File: config.mk
export PLATFORM = asap7
export DESIGN_NAME = frame_ram_arbiter
export DESIGN_NICKNAME = d
export VERILOG_FILES = /design/src/rtl/frame_ram_arbiter.sv
export SDC_FILE = /design/constraint.sdc
export NUM_CORES = 1
export LEC_CHECK = 0
export BUFFER_PORTS_ARGS = -buffer_cell BUFx3_ASAP7_75t_R
export CAP_MARGIN = 30
export CORE_ASPECT_RATIO = 0.5
export CORE_MARGIN = 1
export CORE_UTILIZATION = 56
export CORNER = WC
export CTS_BUF_LIST = BUFx4_ASAP7_75t_R BUFx8_ASAP7_75t_R
export DETAILED_ROUTE_END_ITERATION = 16
export PLACE_DENSITY_LB_ADDON = 0.15
export SYNTH_ARGS = -nofsm -noshare
export SYNTH_HDL_FRONTEND = slang
export SYNTH_SLANG_ARGS = --single-unit
File: constraint.sdc
# times in ps, capacitances in fF
create_clock -name clk_33 -period 450 [get_ports clk_33]
set_input_delay 112.5 -clock clk_33 [delete_from_list [all_inputs] [get_ports clk_33]]
set_output_delay 112.5 -clock clk_33 [all_outputs]
set_load 1 [all_outputs]
File: src/rtl/frame_ram_arbiter.sv
// Arbitrates one single-port frame RAM between a buffered write stream and a
// latency-critical reader; reads win unless a write has been starved or the FIFO is full.
module frame_ram_arbiter #(
  parameter int ADDR_W          = 32,
  parameter int DATA_W          = 16,
  parameter int FIFO_DEPTH      = 8,
  parameter int RAM_LATENCY     = 1,
  parameter int MAX_READ_STREAK = 4
) (
  input  logic                            clk_33,
  input  logic                            rst,
  input  logic                            wr_valid,
  input  logic [ADDR_W-1:0]               wr_addr,
  input  logic [DATA_W-1:0]               wr_data,
  output logic                            wr_ready,
  input  logic                            rd_req,
  input  logic [ADDR_W-1:0]               rd_addr,
  output logic                            rd_grant,
  output logic                            rd_valid,
  output logic [DATA_W-1:0]               rd_data,
  output logic [ADDR_W-1:0]               ram_addr,
  output logic [DATA_W-1:0]               ram_wdata,
  output logic                            ram_we,
  input  logic [DATA_W-1:0]               ram_rdata,
  output logic [$clog2(FIFO_DEPTH):0]     fifo_level
);

  localparam int PTR_W    = $clog2(FIFO_DEPTH);
  localparam int LVL_W    = PTR_W + 1;
  localparam int STREAK_W = $clog2(MAX_READ_STREAK + 1);

  localparam logic [1:0] GNT_IDLE  = 2'd0;
  localparam logic [1:0] GNT_READ  = 2'd1;
  localparam logic [1:0] GNT_WRITE = 2'd2;

  logic [ADDR_W-1:0]   fifo_addr [FIFO_DEPTH];
  logic [DATA_W-1:0]   fifo_data [FIFO_DEPTH];
  logic [PTR_W-1:0]    wr_ptr;
  logic [PTR_W-1:0]    rd_ptr;
  logic [LVL_W-1:0]    level;
  logic [STREAK_W-1:0] streak;
  logic [1:0]          decision;
  logic                fifo_nonempty;
  logic                fifo_full;
  logic                force_write;
  logic                do_push;
  logic                do_pop;
  logic [RAM_LATENCY:0] rd_pipe;

  // Handshakes: a write transfers on any cycle where wr_valid && wr_ready;
  // a read transfers on any cycle where rd_req && rd_grant, and the requester
  // holds rd_req/rd_addr stable until that cycle.
  assign fifo_nonempty = (level != '0);
  assign fifo_full     = (level == LVL_W'(FIFO_DEPTH));
  assign wr_ready      = !fifo_full;
  assign fifo_level    = level;
  assign force_write   = fifo_nonempty &&
                         ((streak == STREAK_W'(MAX_READ_STREAK)) || fifo_full);

  always_comb begin
    decision = GNT_IDLE;
    if (force_write)        decision = GNT_WRITE;
    else if (rd_req)        decision = GNT_READ;
    else if (fifo_nonempty) decision = GNT_WRITE;
  end

  assign rd_grant = (decision == GNT_READ);
  assign do_pop   = (decision == GNT_WRITE);
  assign do_push  = wr_valid && wr_ready;

  // Storage has no reset; validity is tracked entirely by the pointers and level.
  always_ff @(posedge clk_33) begin
    if (do_push) begin
      fifo_addr[wr_ptr] <= wr_addr;
      fifo_data[wr_ptr] <= wr_data;
    end
  end

  always_ff @(posedge clk_33 or posedge rst) begin
    if (rst) begin
      wr_ptr <= '0;
      rd_ptr <= '0;
      level  <= '0;
    end else begin
      if (do_push) wr_ptr <= wr_ptr + PTR_W'(1);
      if (do_pop)  rd_ptr <= rd_ptr + PTR_W'(1);
      case ({do_push, do_pop})
        2'b10:   level <= level + LVL_W'(1);
        2'b01:   level <= level - LVL_W'(1);
        default: level <= level;
      endcase
    end
  end

  always_ff @(posedge clk_33 or posedge rst) begin
    if (rst) begin
      streak <= '0;
    end else if (do_pop || !fifo_nonempty) begin
      streak <= '0;
    end else if (rd_grant && (streak != STREAK_W'(MAX_READ_STREAK))) begin
      streak <= streak + STREAK_W'(1);
    end
  end

  always_ff @(posedge clk_33 or posedge rst) begin
    if (rst) begin
      ram_addr  <= '0;
      ram_wdata <= '0;
      ram_we    <= 1'b0;
    end else begin
      ram_we <= do_pop;
      if (do_pop) begin
        ram_addr  <= fifo_addr[rd_ptr];
        ram_wdata <= fifo_data[rd_ptr];
      end else if (rd_grant) begin
        ram_addr <= rd_addr;
      end
    end
  end

  // rd_pipe[RAM_LATENCY] is high in the cycle the granted read's data sits on ram_rdata.
  always_ff @(posedge clk_33 or posedge rst) begin
    if (rst) begin
      rd_pipe  <= '0;
      rd_valid <= 1'b0;
      rd_data  <= '0;
    end else begin
      rd_pipe  <= {rd_pipe[RAM_LATENCY-1:0], rd_grant};
      rd_valid <= rd_pipe[RAM_LATENCY];
      if (rd_pipe[RAM_LATENCY]) rd_data <= ram_rdata;
    end
  end

endmodule

==> metrics <==
vias per cell 7.59; Setup Skew approximately 9.5 ps; final net count 2713; WP data arrival 625 ps; fillers 2813; root buf cell BUFx8; Storage cell area 143 um2; pwr dens 15700 nW/um2; Max FO, Critical Path 38; CTS tree done; Mapped Cells 2319; fin crit share 113%; Inserted Diodes 0; dpl ws 1.68 ps; crit path capture fifo_data[0][9]$_DFFE_PP_; Total GRT Usage 11.5%; Worst Hold Slack roughly 12 ps; crit path from fifo_level[1]$_DFFE_PP0P_; DRC 0; die height 18.8 um; biggest area consumer among synthesized cells DFFHQNx1; Worst-path clk slew 25 ps; most instantiated library cell after synthesis NOR2x1; Yosys warnings 1; Worst VDD drop ~6600 uV; ranking of synthesized cells by area DFFHQNx1 35%, NOR2x1 11%, AO21x2 10%; drt wl/cell 2.39 um; failing checks negative setup slack; Critical R2R Capture fifo_data[0][9]$_DFFE_PP_; Crit. End Element flip-flop; first-pass GRT wire length 9.98 mm; ys flop type DFFHQNx1; Area growth, synth to finish 13.3%; post-route ant nets 0; Final Hold Vio Count 0; worst-case reg-to-reg path depth 9; Leak about 4400 nW; Fmax 1970 MHz; placed cells 2665; final wirelength 6.70 mm; core area 552 um2; clock latency on the worst-skew pair 127 ps; RSZ-0062 raised after global routing yes; Max Cap Viol 0; Tmin final ~500 ps; Starting DRT DRC Count 558; Non-Filler Instances 2802; row cnt 61; startpoint types flip-flop; Max clock buf depth 3; asr flop ratio synth 17.4%; status finished, violations left; worst rel slew slack 44.5%; largest net degree at the start of global routing between 50 and 60; port bufs 171; # H-tree levels 2; clk sinks 465; num ports 172; WS Path Type reg -> reg; share of cells above drive strength 1 37.9%; Initial Util between 50 and 60%; Pre-antenna DRT Iters 4; mean area per synthesized cell 0.136 um2; Multi-input gate area approximately 140 um2; Post-DP HPWL between 4 and 5 mm; Setup-failing EPs final 401; Chip Width 35.6 um; Post-Syn Area 316 um2; number of synthesized register bits 465; Setup WS post-layout -56.7 ps; Register-to-Register Setup Slack -57 ps; sequential share of the synthesized area 45.2%; vias in the first global route 19.2k; top cell type's share of synthesized area 35.4%; Hold Crit Class in -> reg; Synth top cells by count 386 x NOR2x1, 384 x DFFHQNx1, 324 x NAND2x1; Num CTS Buffers 50; CP required around 570 ps; GR Overflow Total 0; via count 21.3k; Reg-to-Reg Start fifo_level[1]$_DFFE_PP0P_; Slew Viols, Final 0; routability cong. 0.558; distinct cell type count after synthesis 36; Layout Utilization 64.8%; area of the die ~670 um2; Least-Margin Pin Slew 178 ps
==> cell type report <==
class	count	share of cell area [%]
inverters	182	2.31
well taps	153	1.25
flip-flops and latches	465	39.8
tie cells	81	0.989
repair buffers	344	11.3
clock buffers	88	3.81
clock inverters	1	0.0163
multi-input cells	1488	40.5
==> cells by family (layout without fill, tap and decap cells) <==
logic type | Yosys count | after routing | synth area share [%]
xor gates and xnor gates | 7 | 7 | 0.355
other | 1 | 81 | 0.0138
AOI/OAI and AO/OA | 578 | 578 | 19.5
DFF | 465 | 465 | 45.2
and+or+nand+nor | 902 | 902 | 25.5
buffers and inverters | 365 | 615 | 9.35
adders and majority gates | 1 | 1 | 0.0646
==> cells in the final DEF (no fill, tap or decap), types with 6 or more instances in the layout <==
master,n
AND2x2,25
OR3x1,68
BUFx3,192
INVx1,175
BUFx4,24
BUFx6f,50
OA21x2,19
XNOR2x2,6
NAND2x1,323
AND4x2,25
TIEHIx1,81
NOR2x2,10
AND4x1,13
DFFHQNx1,384
DFFASRHQNx1,81
BUFx8,64
AO21x2,320
AO21x1,83
OA211x2,99
AO33x2,48
BUFx5,7
BUFx2,46
BUFx12f,37
OR4x1,49
NOR2x1,376
==> critical path, cell delays in order, from the launching register on <==
cell and delay [ps]:
DFFASRHQNx1 99, BUFx2 40, BUFx3 26, BUFx3 31, NAND3x2 29, OA21x2 50, AND4x2 73, BUFx10 58
NOR2x1 30, AO21x2 41
==> metal layers <==
metal | global-route usage, % | wire [um]
M5 | 2.64 | 213
M2 | 29.4 | 2730
M6 | 0 | 0
M7 | 0 | 0
M4 | 2.13 | 721
M3 | 22.4 | 3030
==> metrics by stage <==
stage	TNS, ps	cell area [um2]	total power, mW
global route	-16218	358	5.79
global placement	0	331	4.69
detailed placement	0	331	4.70
finish	-12854	358	5.61
floorplan	-25.7	320	4.36
CTS	-2439	351	5.53
==> what timing repair did <==
item / 4_1_cts / 5_1_grt
endpoints found under the hold margin: 13 / 0
setup endpoints to repair: 17 / 383
pin swaps: 8 / 6
setup buffers: 20 / 12
gates cloned: 3 / 13
hold buffers: 1 / 0
resized for setup: 90 / 95
==> power breakdown <==
group	internal, mW	leakage, nW	switching [mW]
Sequential	1.88	1370	0.369
Clock	0.448	252	0.328
Combinational	1.48	2730	1.10
==> registers in the layout (all words and copies together) (netlist names) <==
name and count:
fifo_level 4, ram_addr 32, fifo_data 128, ram_we 1
ram_wdata 16, rd_data 16, streak 3, rd_ptr 3
fifo_addr 256, wr_ptr 3, rd_pipe 2, rd_valid 1
==> how the worst min path moves through the flow <==
stage	start	cells past startpoint	slack [ps]	endpoint
final	ram_rdata[12]	2	12	rd_data[12]$_DFFE_PP0P_
after global routing	ram_rdata[12]	2	2	rd_data[12]$_DFFE_PP0P_
after CTS	ram_rdata[12]	2	6	rd_data[12]$_DFFE_PP0P_
after detailed placement	rd_pipe[0]$_DFF_PP0_	1	90	rd_pipe[1]$_DFF_PP0_
after global placement	rd_pipe[0]$_DFF_PP0_	1	90	rd_pipe[1]$_DFF_PP0_
after floorplan	rd_pipe[0]$_DFF_PP0_	1	67	rd_pipe[1]$_DFF_PP0_
(Power assumes the default switching activity.)
